`config.mk`:
```
export PLATFORM = ihp-sg13g2
export DESIGN_NAME = usb3_buf_in_streamer_flat
export DESIGN_NICKNAME = d
export VERILOG_FILES = /design/src/rtl/usb3_buf_pkg.sv /design/src/rtl/usb3_buf_in_streamer_if.sv /design/src/rtl/usb3_idle_timer.sv /design/src/rtl/usb3_buf_in_streamer.sv /design/src/flat_wrapper.sv
export SDC_FILE = /design/constraint.sdc
export NUM_CORES = 1
export LEC_CHECK = 0
export ABC_AREA = 1
export BUFFER_PORTS_ARGS = -buffer_cell sg13g2_buf_2
export CELL_PAD_IN_SITES_DETAIL_PLACEMENT = 1
export CELL_PAD_IN_SITES_GLOBAL_PLACEMENT = 2
export CORE_MARGIN = 18
export CORE_UTILIZATION = 38
export DETAILED_ROUTE_END_ITERATION = 10
export HOLD_SLACK_MARGIN = 0.12
export PLACE_DENSITY = 0.88
export SETUP_SLACK_MARGIN = 0.05
export SLEW_MARGIN = 20
export SYNTH_ARGS = -nofsm -noshare
export SYNTH_HDL_FRONTEND = slang
export SYNTH_HIERARCHICAL = 1
export SYNTH_SLANG_ARGS = --single-unit
```
`constraint.sdc`:
```
create_clock -name ext_clk -period 2.4 [get_ports ext_clk]
set_input_delay 0.24 -clock ext_clk [delete_from_list [all_inputs] [get_ports ext_clk]]
set_output_delay 0.24 -clock ext_clk [all_outputs]
set_load 0.05 [all_outputs]
```
`src/rtl/usb3_buf_pkg.sv`:
```
// Shared types and length arithmetic for the USB3 endpoint IN buffer streamer.
package usb3_buf_pkg;

  typedef enum logic [1:0] {
    IDLE,
    FILL,
    COMMIT,
    WAIT_FREE
  } buf_in_state_t;

  localparam int unsigned BYTES_PER_WORD = 4;

  function automatic int unsigned calc_len(input int unsigned words, input int unsigned tail_bytes);
    return words * BYTES_PER_WORD + tail_bytes;
  endfunction

endpackage

```
`src/rtl/usb3_buf_in_streamer_if.sv`:
```
// Endpoint IN buffer bus between the streamer (master) and the USB3 core (slave).
interface usb3_buf_in_streamer_if #(
  parameter int unsigned ADDR_WIDTH = 9,
  parameter int unsigned LEN_WIDTH  = 11
);
  logic                  buf_in_ready;
  logic [ADDR_WIDTH-1:0] buf_in_addr;
  logic [31:0]           buf_in_data;
  logic                  buf_in_wren;
  logic                  buf_in_commit;
  logic [LEN_WIDTH-1:0]  buf_in_commit_len;
  logic                  buf_in_commit_ack;

  modport master (
    input  buf_in_ready, buf_in_commit_ack,
    output buf_in_addr, buf_in_data, buf_in_wren, buf_in_commit, buf_in_commit_len
  );

  modport slave (
    output buf_in_ready, buf_in_commit_ack,
    input  buf_in_addr, buf_in_data, buf_in_wren, buf_in_commit, buf_in_commit_len
  );
endinterface

```
`src/rtl/usb3_idle_timer.sv`:
```
// Idle down-counter: reloads on clear, counts enabled cycles, pulses expire on the last one.
module usb3_idle_timer #(
  parameter int unsigned TIMEOUT_CYCLES = 4096
) (
  input  logic clk,
  input  logic reset,
  input  logic clear,
  input  logic en,
  output logic expire
);
  localparam int unsigned CW = (TIMEOUT_CYCLES < 2) ? 1 : $clog2(TIMEOUT_CYCLES + 1);
  localparam logic [CW-1:0] LOAD = CW'(TIMEOUT_CYCLES);
  localparam logic [CW-1:0] ONE  = CW'(1);

  logic [CW-1:0] cnt;

  always_ff @(posedge clk) begin
    if (reset || clear) begin
      cnt <= LOAD;
    end else if (en && cnt != '0) begin
      cnt <= cnt - ONE;
    end
  end

  // A zero timeout leaves the counter parked at 0, so expire can never assert.
  assign expire = (TIMEOUT_CYCLES != 0) && en && (cnt == ONE);
endmodule

```
`src/rtl/usb3_buf_in_streamer.sv`:
```
// Writes a 32-bit valid/ready stream into the USB3 endpoint IN buffer and commits packets.
module usb3_buf_in_streamer
  import usb3_buf_pkg::*;
#(
  parameter int unsigned ADDR_WIDTH     = 9,
  parameter int unsigned MAX_PKT_WORDS  = 256,
  parameter int unsigned LEN_WIDTH      = 11,
  parameter int unsigned TIMEOUT_CYCLES = 4096
) (
  input  logic        ext_clk,
  input  logic        reset,
  input  logic [31:0] s_data,
  input  logic        s_valid,
  input  logic        s_last,
  input  logic [2:0]  s_last_bytes,
  output logic        s_ready,
  usb3_buf_in_streamer_if.master buf_in,
  output logic [15:0] pkt_count,
  output logic        busy
);
  if (MAX_PKT_WORDS * BYTES_PER_WORD >= 2 ** LEN_WIDTH) begin : g_len_chk
    $error("MAX_PKT_WORDS*4 does not fit in LEN_WIDTH bits");
  end
  if (MAX_PKT_WORDS == 0 || MAX_PKT_WORDS > 2 ** ADDR_WIDTH) begin : g_addr_chk
    $error("MAX_PKT_WORDS must be in 1..2**ADDR_WIDTH");
  end

  localparam logic [ADDR_WIDTH:0]  MAX_W    = (ADDR_WIDTH + 1)'(MAX_PKT_WORDS);
  localparam logic [LEN_WIDTH-1:0] FULL_LEN = LEN_WIDTH'(MAX_PKT_WORDS * BYTES_PER_WORD);

  buf_in_state_t         state;
  logic [ADDR_WIDTH-1:0] wcnt;
  logic [ADDR_WIDTH:0]   wnext;
  logic                  wf_wait;
  logic                  accept;
  logic                  tmr_clear;
  logic                  tmr_en;
  logic                  tmr_expire;

  assign s_ready   = (state == FILL);
  assign busy      = (state != IDLE);
  assign accept    = s_valid && s_ready;
  assign wnext     = {1'b0, wcnt} + 1'b1;
  assign tmr_clear = (state != FILL) || accept;
  // Timer only runs on idle cycles with data pending, so an accepted word always beats expiry.
  assign tmr_en    = (state == FILL) && (wcnt != '0) && !accept;

  usb3_idle_timer #(.TIMEOUT_CYCLES(TIMEOUT_CYCLES)) u_idle_timer (
    .clk    (ext_clk),
    .reset  (reset),
    .clear  (tmr_clear),
    .en     (tmr_en),
    .expire (tmr_expire)
  );

  always_ff @(posedge ext_clk) begin
    if (reset) begin
      state                    <= IDLE;
      wcnt                     <= '0;
      wf_wait                  <= 1'b0;
      buf_in.buf_in_addr       <= '0;
      buf_in.buf_in_data       <= '0;
      buf_in.buf_in_wren       <= 1'b0;
      buf_in.buf_in_commit     <= 1'b0;
      buf_in.buf_in_commit_len <= '0;
      pkt_count                <= '0;
    end else begin
      buf_in.buf_in_wren <= 1'b0;
      unique case (state)
        IDLE: begin
          if (buf_in.buf_in_ready) begin
            state <= FILL;
            wcnt  <= '0;
          end
        end
        FILL: begin
          if (accept) begin
            buf_in.buf_in_wren <= 1'b1;
            buf_in.buf_in_addr <= wcnt;
            buf_in.buf_in_data <= s_data;
            wcnt               <= wnext[ADDR_WIDTH-1:0];
            if (s_last) begin
              buf_in.buf_in_commit_len <= LEN_WIDTH'(calc_len(32'(wcnt), 32'(s_last_bytes)));
              state                    <= COMMIT;
            end else if (wnext == MAX_W) begin
              buf_in.buf_in_commit_len <= FULL_LEN;
              state                    <= COMMIT;
            end
          end else if (tmr_expire) begin
            // No write is in flight on a timeout, so the commit can rise straight away.
            buf_in.buf_in_commit_len <= LEN_WIDTH'(calc_len(32'(wcnt), 0));
            buf_in.buf_in_commit     <= 1'b1;
            state                    <= COMMIT;
          end
        end
        COMMIT: begin
          if (buf_in.buf_in_commit && buf_in.buf_in_commit_ack) begin
            buf_in.buf_in_commit <= 1'b0;
            pkt_count            <= pkt_count + 16'd1;
            wf_wait              <= 1'b0;
            state                <= WAIT_FREE;
          end else begin
            buf_in.buf_in_commit <= 1'b1;
          end
        end
        WAIT_FREE: begin
          if (!buf_in.buf_in_ready || wf_wait) begin
            state <= IDLE;
          end else begin
            wf_wait <= 1'b1;
          end
        end
        default: state <= IDLE;
      endcase
    end
  end
endmodule

```
`src/flat_wrapper.sv`:
```
// flat-port wrapper written by rule: the top's interface ports become plain ports
module usb3_buf_in_streamer_flat import usb3_buf_pkg::*;
#(
  parameter int unsigned ADDR_WIDTH     = 9,
  parameter int unsigned MAX_PKT_WORDS  = 256,
  parameter int unsigned LEN_WIDTH      = 11,
  parameter int unsigned TIMEOUT_CYCLES = 4096
)
  (ext_clk, reset, s_data, s_valid, s_last, s_last_bytes, s_ready, pkt_count, busy, buf_in_buf_in_ready, buf_in_buf_in_commit_ack, buf_in_buf_in_addr, buf_in_buf_in_data, buf_in_buf_in_wren, buf_in_buf_in_commit, buf_in_buf_in_commit_len);
  usb3_buf_in_streamer_if #(.ADDR_WIDTH(ADDR_WIDTH), .LEN_WIDTH(LEN_WIDTH)) buf_in_i ();
  input  logic ext_clk;
  input  logic reset;
  input  logic [31:0] s_data;
  input  logic s_valid;
  input  logic s_last;
  input  logic [2:0] s_last_bytes;
  output logic s_ready;
  output logic [15:0] pkt_count;
  output logic busy;
  input wire logic [$bits(buf_in_i.buf_in_ready)-1:0] buf_in_buf_in_ready;
  input wire logic [$bits(buf_in_i.buf_in_commit_ack)-1:0] buf_in_buf_in_commit_ack;
  output wire logic [$bits(buf_in_i.buf_in_addr)-1:0] buf_in_buf_in_addr;
  output wire logic [$bits(buf_in_i.buf_in_data)-1:0] buf_in_buf_in_data;
  output wire logic [$bits(buf_in_i.buf_in_wren)-1:0] buf_in_buf_in_wren;
  output wire logic [$bits(buf_in_i.buf_in_commit)-1:0] buf_in_buf_in_commit;
  output wire logic [$bits(buf_in_i.buf_in_commit_len)-1:0] buf_in_buf_in_commit_len;
  assign buf_in_i.buf_in_ready = buf_in_buf_in_ready;
  assign buf_in_i.buf_in_commit_ack = buf_in_buf_in_commit_ack;
  assign buf_in_buf_in_addr = buf_in_i.buf_in_addr;
  assign buf_in_buf_in_data = buf_in_i.buf_in_data;
  assign buf_in_buf_in_wren = buf_in_i.buf_in_wren;
  assign buf_in_buf_in_commit = buf_in_i.buf_in_commit;
  assign buf_in_buf_in_commit_len = buf_in_i.buf_in_commit_len;
  usb3_buf_in_streamer #(.ADDR_WIDTH(ADDR_WIDTH), .MAX_PKT_WORDS(MAX_PKT_WORDS), .LEN_WIDTH(LEN_WIDTH), .TIMEOUT_CYCLES(TIMEOUT_CYCLES)) u_core (.ext_clk(ext_clk), .reset(reset), .s_data(s_data), .s_valid(s_valid), .s_last(s_last), .s_last_bytes(s_last_bytes), .s_ready(s_ready), .buf_in(buf_in_i), .pkt_count(pkt_count), .busy(busy));
endmodule
```
==> flow_metrics.py, run 1 <==
metrics = {
    "status": {
        "status": "complete, but fails checks",
        "violations": "fanout limit",
    },
    "pwr": {
        "power_leakage_nw": 643,
        "power_density_nw_per_um2": 389,
        "p_total_mw": 4.43,
        "ir_drop_mv": 7.91,
    },
    "sta": {
        "rsz0062_at_grt": "false",
        "fmax_ghz": 0.544,
        "tightest_slew_ns": 0.355,
        "whs_ns": 0.145,
        "setup_viol": 0,
        "slew_headroom_pct": 85.9,
        "setup_tns_ns": 0,
        "finalCritPeriodShare_pct": 76.5,
        "final-hold-violation-count": 0,
        "slew_violations": 0,
        "drv_fanout": 1,
        "fin_skew_ns": 0.0137,
        "finalCriticalPeriod_ns": 1.84,
    },
    "clock_network": {
        "clock_latency_ns": 0.30,
        "htreeDepth": 4,
        "clockBufferDepth": 2,
        "cts_root_buf": "buf_8",
        "cts_sinks": 95,
        "clkTransAtPathRegs_ns": 0.03,
        "cts_buffers": 17,
        "postCtsResizedCells": 0,
        "cts_tree": "built",
    },
    "setup_path": {
        "critPathCaptureType": "flip-flop",
        "arrival_ns": 2.01,
        "path_cells": "inv_8, nor2_2, inv_1, nor2_1, inv_1, a21oi_1, inv_1, nor3_1, nand3_1, inv_1, inv_1, a21oi_1, nand2_2, buf_1, o21ai_1, a21oi_1",
        "path_class": "flip-flop to flip-flop",
        "cpMaxStageDelayCell": "dfrbpq_1",
        "required_ns": 2.58,
        "crit_top_cell": "inv_1",
        "critPathMaxStageDelay_ns": 0.24,
        "r2r_cells": 16,
        "critPathMaxFanout": 8,
        "crit_path_start_kind": "flip-flop",
    },
    "synth": {
        "synth_warnings": 5,
        "yosys-top-cells-area": "dfrbpq_1 56%, a21oi_1 7.3%, o21ai_1 6.4%",
        "synth_cells": 530,
        "synth-seq-cells": 95,
        "yosys.area.top_type": "dfrbpq_1",
        "yosysMostFrequentCell": "dfrbpq_1",
        "syn_area_sq_um": 8380,
        "synth_common_cells": "95 x dfrbpq_1, 83 x inv_1, 67 x a21oi_1",
        "seq_area_frac_synth_pct": 55.6,
        "syn_area_per_cell_sq_um": 15.8,
        "ys_types": 28,
        "synth_top_area_share_pct": 55.6,
        "synth_ff_type": "dfrbpq_1",
    },
    "layout": {
        "fin_nets": 838,
        "areaGrowthSynthToFinish_pct": 36.0,
        "nFillCells": 1507,
        "post-route-util_pct": 52.3,
        "diodes": 0,
        "multi_input_area_sq_um": 3020,
        "drive_above_1_share_pct": 22.1,
        "seq_area_sq_um": 4650,
    },
    "floorplan": {
        "num_rows": 39,
        "die-area_sq_um": 34000,
        "initial_core_util_pct": 38.4,
        "core_area_sq_um": 21800,
        "num_tap_cells": 0,
        "die_h_um": 184,
        "ios": 113,
        "dieWidth_um": 184,
    },
    "global_route": {
        "grtUsagemetal4_pct": 0,
        "grt_use_total_pct": 7.39,
        "use_metal2_pct": 19.4,
        "grt_pass1_wl_mm": 28.8,
        "grt_max_degree": 17,
        "antenna_found_initial": 0,
        "busiest_layer": "Metal2",
        "use_metal3_pct": 11.1,
        "first_global_vias": 4476,
        "globalRoute.totalOverflow": 0,
    },
    "routing": {
        "first_iter_violations": 144,
        "vias": 4125,
        "route.detailed.drc": 0,
        "drt_first_pass_iters": 4,
        "drt-wirelength-per-cell_um": 23.0,
        "routed_via_density": 5.18,
        "ant_nets": 0,
        "wl_mm": 18.3,
    },
    "placement": {
        "gp_congestion": 0.540,
        "dpl.hpwl_mm": 14.1,
        "portBuffers": 112,
    },
    "hold_path": {
        "worstHoldPathCells": 3,
        "min_path_type": "input port to flip-flop",
    },
    "flow_run": {
        "drv_cap": 0,
    },
}
-- sequential cells by signal (all words and copies together) (netlist names) --
signal                           cells
u_core/buf_in.buf_in_data           32
u_core/pkt_count                    16
u_core/u_idle_timer/cnt             13
u_core/buf_in.buf_in_commit_len     11
u_core/buf_in.buf_in_addr            9
u_core/wcnt                          9
u_core/state                         2
u_core/buf_in.buf_in_commit          1
u_core/buf_in.buf_in_wren            1
u_core/wf_wait                       1
-- placed cells by master, fill, tap and decap left out --
cell / instances
a21oi_1: 67
a21oi_2: 10
a221oi_1: 3
and3_1: 1
buf_1: 29
buf_16: 16
buf_2: 113
buf_8: 1
dfrbpq_1: 95
dlygate4sd3_1: 34
inv_1: 84
inv_2: 1
inv_4: 1
inv_8: 1
nand2_1: 45
nand2_2: 17
nand2b_2: 1
nand3_1: 11
nand4_1: 5
nor2_1: 46
nor2_2: 11
nor2b_1: 4
nor2b_2: 1
nor3_1: 30
nor3_2: 3
nor4_1: 2
o21ai_1: 59
tiehi: 95
xnor2_1: 9
xor2_1: 1
-- critical path: cells and delay by family (launching register included) --
family | cells | cell delay (ns)
and+or+nand+nor | 5 | 0.56
DFF | 1 | 0.24
AOI/OAI and AO/OA | 4 | 0.34
buffers and inverters | 7 | 0.57
-- kinds of logic (layout without fill, tap and decap cells) --
group           count (synthesis)  in the layout  share of synthesized area, %
compound gates                139            139                          15.9
xor+xnor                       10             10                          1.73
buf+inv                       107            280                          8.27
flops                          95             95                          55.6
other cells                     2             95                         0.173
simple gates                  177            177                          18.4
-- cell type report --
class                   count  area share, %
tie cells                  95           6.05
flip-flops and latches     95           40.9
clock inverters             1         0.0478
multi-input cells         326           26.5
repair buffers            176           15.7
clock buffers              17           6.58
inverters                  86           4.28
-- final timing paths --
| path | startpoint | to | slack, ns |
|---|---|---|---|
| setup / recovery | u_core/state[0] | u_core/buf_in.buf_in_commit_len[2] | 0.56 |
| hold / removal | s_data[26] | u_core/buf_in.buf_in_data[26] | 0.14 |
| setup reg to reg | u_core/state[0] | u_core/buf_in.buf_in_commit_len[2] | 0.56 |
| hold reg to reg | u_core/buf_in.buf_in_commit_len[3] | u_core/buf_in.buf_in_commit_len[3] | 0.28 |
-- stage by stage --
stage          instances  instance area (sq um)  setup WS (ns)
2_1_floorplan        623                   9050          0.724
3_3_place_gp         744                  10100          0.660
3_5_place_dp         744                  10100          0.568
4_1_cts              791                  11300          0.563
5_1_grt              796                  11400          0.385
6_report             796                  11400          0.563
-- power breakdown --
group          total [mW]  internal (mW)  switching [mW]
Combinational       0.611          0.184           0.427
Clock                1.47          0.998           0.469
Sequential           2.35           2.31          0.0484
Total                4.43           3.49           0.944
-- timing repair --
item,CTS,global route
hold buffers,29,5
setup buffers,0,0
endpoints found under the hold margin,29,3
-- per-layer routing --
metal   part of all wire, %  wire (um)
Metal2                   59      10800
Metal3                   40       7400
Metal4                 0.69        126
Metal5                0.044          8
Note: power is estimated with default switching activity, not from simulation.
==> inputs of run 2 (changes only) <==
--- a/config.mk
+++ b/config.mk
@@ -10,10 +10,10 @@
 export CELL_PAD_IN_SITES_DETAIL_PLACEMENT = 1
 export CELL_PAD_IN_SITES_GLOBAL_PLACEMENT = 2
 export CORE_MARGIN = 18
-export CORE_UTILIZATION = 38
+export CORE_UTILIZATION = 32
 export DETAILED_ROUTE_END_ITERATION = 10
 export HOLD_SLACK_MARGIN = 0.12
-export PLACE_DENSITY = 0.88
+export PLACE_DENSITY = 0.79
 export SETUP_SLACK_MARGIN = 0.05
 export SLEW_MARGIN = 20
 export SYNTH_ARGS = -nofsm -noshare
==> constraint.sdc (replaced) <==
create_clock -name ext_clk -period 1.6 [get_ports ext_clk]
set_input_delay 0.16 -clock ext_clk [delete_from_list [all_inputs] [get_ports ext_clk]]
set_output_delay 0.16 -clock ext_clk [all_outputs]
set_load 0.05 [all_outputs]
==> flow_metrics.py, run 2 (synthesized netlist as in run 1, its figures left out) <==
metrics = {
    "status": {
        "status": "complete, but fails checks",
        "violations": "fanout limit",
    },
    "setup_path": {
        "path_cells": "inv_8, nand2_2, nor2_2, nand4_1, nor3_2, nand4_1, nor3_2, buf_2, nand4_1, nand2_1, nor2b_2",
        "rrSetupSlack_ns": 0.13,
        "cp_num_cells": 11,
        "required_ns": 1.78,
        "critPathCaptureType": "flip-flop",
        "critPathMaxStageDelay_ns": 0.20,
        "r2r-end": "u_core/pkt_count[15]",
        "crit_path_end": "u_core/pkt_count[15]",
        "cpMaxStageDelayCell": "dfrbpq_2",
        "arrival_ns": 1.65,
        "critPathMaxFanout": 5,
        "r2r_cells": 11,
        "path_class": "flip-flop to flip-flop",
        "r2r_start": "u_core/state[0]",
        "cp_top_family": "simple AND/OR/NAND/NOR gates",
        "cp-startpoint": "u_core/state[0]",
        "crit_buf_inv": 2,
        "crit_path_start_kind": "flip-flop",
        "crit_top_cell": "nand4_1",
    },
    "global_route": {
        "busiest_layer": "Metal2",
        "use_metal2_pct": 18.2,
        "grt_use_total_pct": 6.77,
        "first_global_vias": 4624,
        "antenna_found_initial": 0,
        "grt_pass1_wl_mm": 30.8,
        "globalRoute.totalOverflow": 0,
        "grt_max_degree": 17,
        "grtUsagemetal4_pct": 0,
        "use_metal3_pct": 9.82,
    },
    "sta": {
        "slew_violations": 0,
        "slew_headroom_pct": 91.7,
        "whs_ns": 0.172,
        "finalCritPeriodShare_pct": 91.6,
        "fin_skew_ns": 0.00414,
        "final-hold-violation-count": 0,
        "setup_tns_ns": 0,
        "tightest_slew_ns": 0.207,
        "rsz0062_at_grt": "true",
        "fmax_ghz": 0.682,
        "setup_viol": 0,
        "finalCriticalPeriod_ns": 1.47,
        "drv_fanout": 1,
    },
    "flow_run": {
        "drv_cap": 0,
    },
    "floorplan": {
        "dieWidth_um": 198,
        "core_area_sq_um": 25600,
        "die-area_sq_um": 39100,
        "initial_core_util_pct": 32.7,
        "num_rows": 42,
        "die_h_um": 198,
        "ios": 113,
        "num_tap_cells": 0,
    },
    "layout": {
        "nFillCells": 1852,
        "drive_above_1_share_pct": 24.7,
        "fin_nets": 879,
        "areaGrowthSynthToFinish_pct": 42.5,
        "largest_register_ffs": 32,
        "regMostFlops": "u_core/buf_in.buf_in_data",
        "diodes": 0,
        "reg_top3": "u_core/buf_in.buf_in_data x32, u_core/pkt_count x16, u_core/u_idle_timer/cnt x13",
        "final_cell_mix": "122 x buf_2, 95 x tiehi, 89 x dfrbpq_1, 79 x inv_1, 69 x buf_1",
        "layout_commonest_cell": "buf_2",
        "stdcell_count": 850,
    },
    "placement": {
        "placed_cells": 766,
        "dpl.hpwl_mm": 15.0,
        "gp_congestion": 0.564,
        "portBuffers": 112,
    },
    "clock_network": {
        "clkTransAtPathRegs_ns": 0.03,
        "htreeDepth": 4,
        "clock_latency_ns": 0.30,
        "clockBufferDepth": 2,
        "cts_root_buf": "buf_8",
        "cts_buffers": 17,
        "cts_sinks": 95,
        "cts_tree": "built",
    },
    "hold_path": {
        "worstHoldPathCells": 4,
        "min_path_type": "input port to flip-flop",
    },
    "routing": {
        "ant_nets": 0,
        "routed_via_density": 4.98,
        "drt_first_pass_iters": 4,
        "vias": 4236,
        "wl_mm": 19.5,
        "route.detailed.drc": 0,
        "drt-wirelength-per-cell_um": 22.9,
        "first_iter_violations": 133,
    },
    "pwr": {
        "power_leakage_nw": 837,
        "ir_drop_mv": 8.72,
        "power_density_nw_per_um2": 573,
        "p_total_mw": 6.85,
    },
}
-- run 2: cell types whose count changed in the layout (fill, tap and decap cells not counted), moves of 5 or more --
cell | previous run | this run
buf_1 | 29 | 69
buf_2 | 113 | 122
dfrbpq_1 | 95 | 89
dfrbpq_2 | 0 | 6
inv_1 | 84 | 79
-- run 2: report_power, final --
group,internal [mW],switching (mW)
registers,3.46,0.0718
clock network,1.59,0.742
logic,0.316,0.666
-- run 2: worst reg2reg max path: cells and delay by family (launching register included) --
kind          cells  stage delay [ns]
buf+inv           2             0.15
simple gates      9             0.98
flops             1             0.20
-- run 2: through the flow --
stage / utilization (%) / worst slack [ns] / area, sq um
2_1_floorplan: - / 0.0548 / 9090
3_3_place_gp: 40.2 / 0.108 / 10300
3_5_place_dp: 40.2 / 0.0546 / 10300
4_1_cts: 45.9 / 0.0770 / 11800
5_1_grt: 46.6 / -0.00485 / 11900
6_report: 46.6 / 0.135 / 11900
-- run 2: worst min path at each step --
stage | to | slack [ns] | startpoint
after floorplan | u_core/buf_in.buf_in_data[31] | 0.26 | s_data[31]
after global placement | u_core/buf_in.buf_in_addr[0] | 0.28 | u_core/buf_in.buf_in_addr[0]
after detailed placement | u_core/buf_in.buf_in_commit_len[4] | 0.28 | u_core/buf_in.buf_in_commit_len[4]
after CTS | u_core/state[0] | 0.17 | buf_in_buf_in_commit_ack
after global routing | u_core/state[0] | 0.19 | buf_in_buf_in_commit_ack
final | u_core/state[0] | 0.17 | buf_in_buf_in_commit_ack
-- run 2: what timing repair did --
action                                  CTS  global route
pin swaps                                 1            10
endpoints found under the setup margin    1            24
setup buffers                             1            14
endpoints found under the hold margin    38             0
gates cloned                              0             0
hold buffers                             38             0
gates resized for setup                   0            22
-- run 2: final cells by class --
class | count | area (sq um) | area share, %
Timing Repair Buffer | 217 | 2160 | 18.1
Sequential cell | 95 | 4660 | 39.1
Clock buffer | 30 | 844 | 7.07
Inverter | 86 | 501 | 4.19
Tie cell | 95 | 689 | 5.78
Clock inverter | 1 | 5.44 | 0.0456
Multi-Input combinational cell | 326 | 3080 | 25.8
-- run 2: per-layer routing --
metal	vias up	wire length, um
Metal5	-	0
Metal3	32	7690
Metal1	2333	-
Metal2	1871	11600
Metal4	0	168
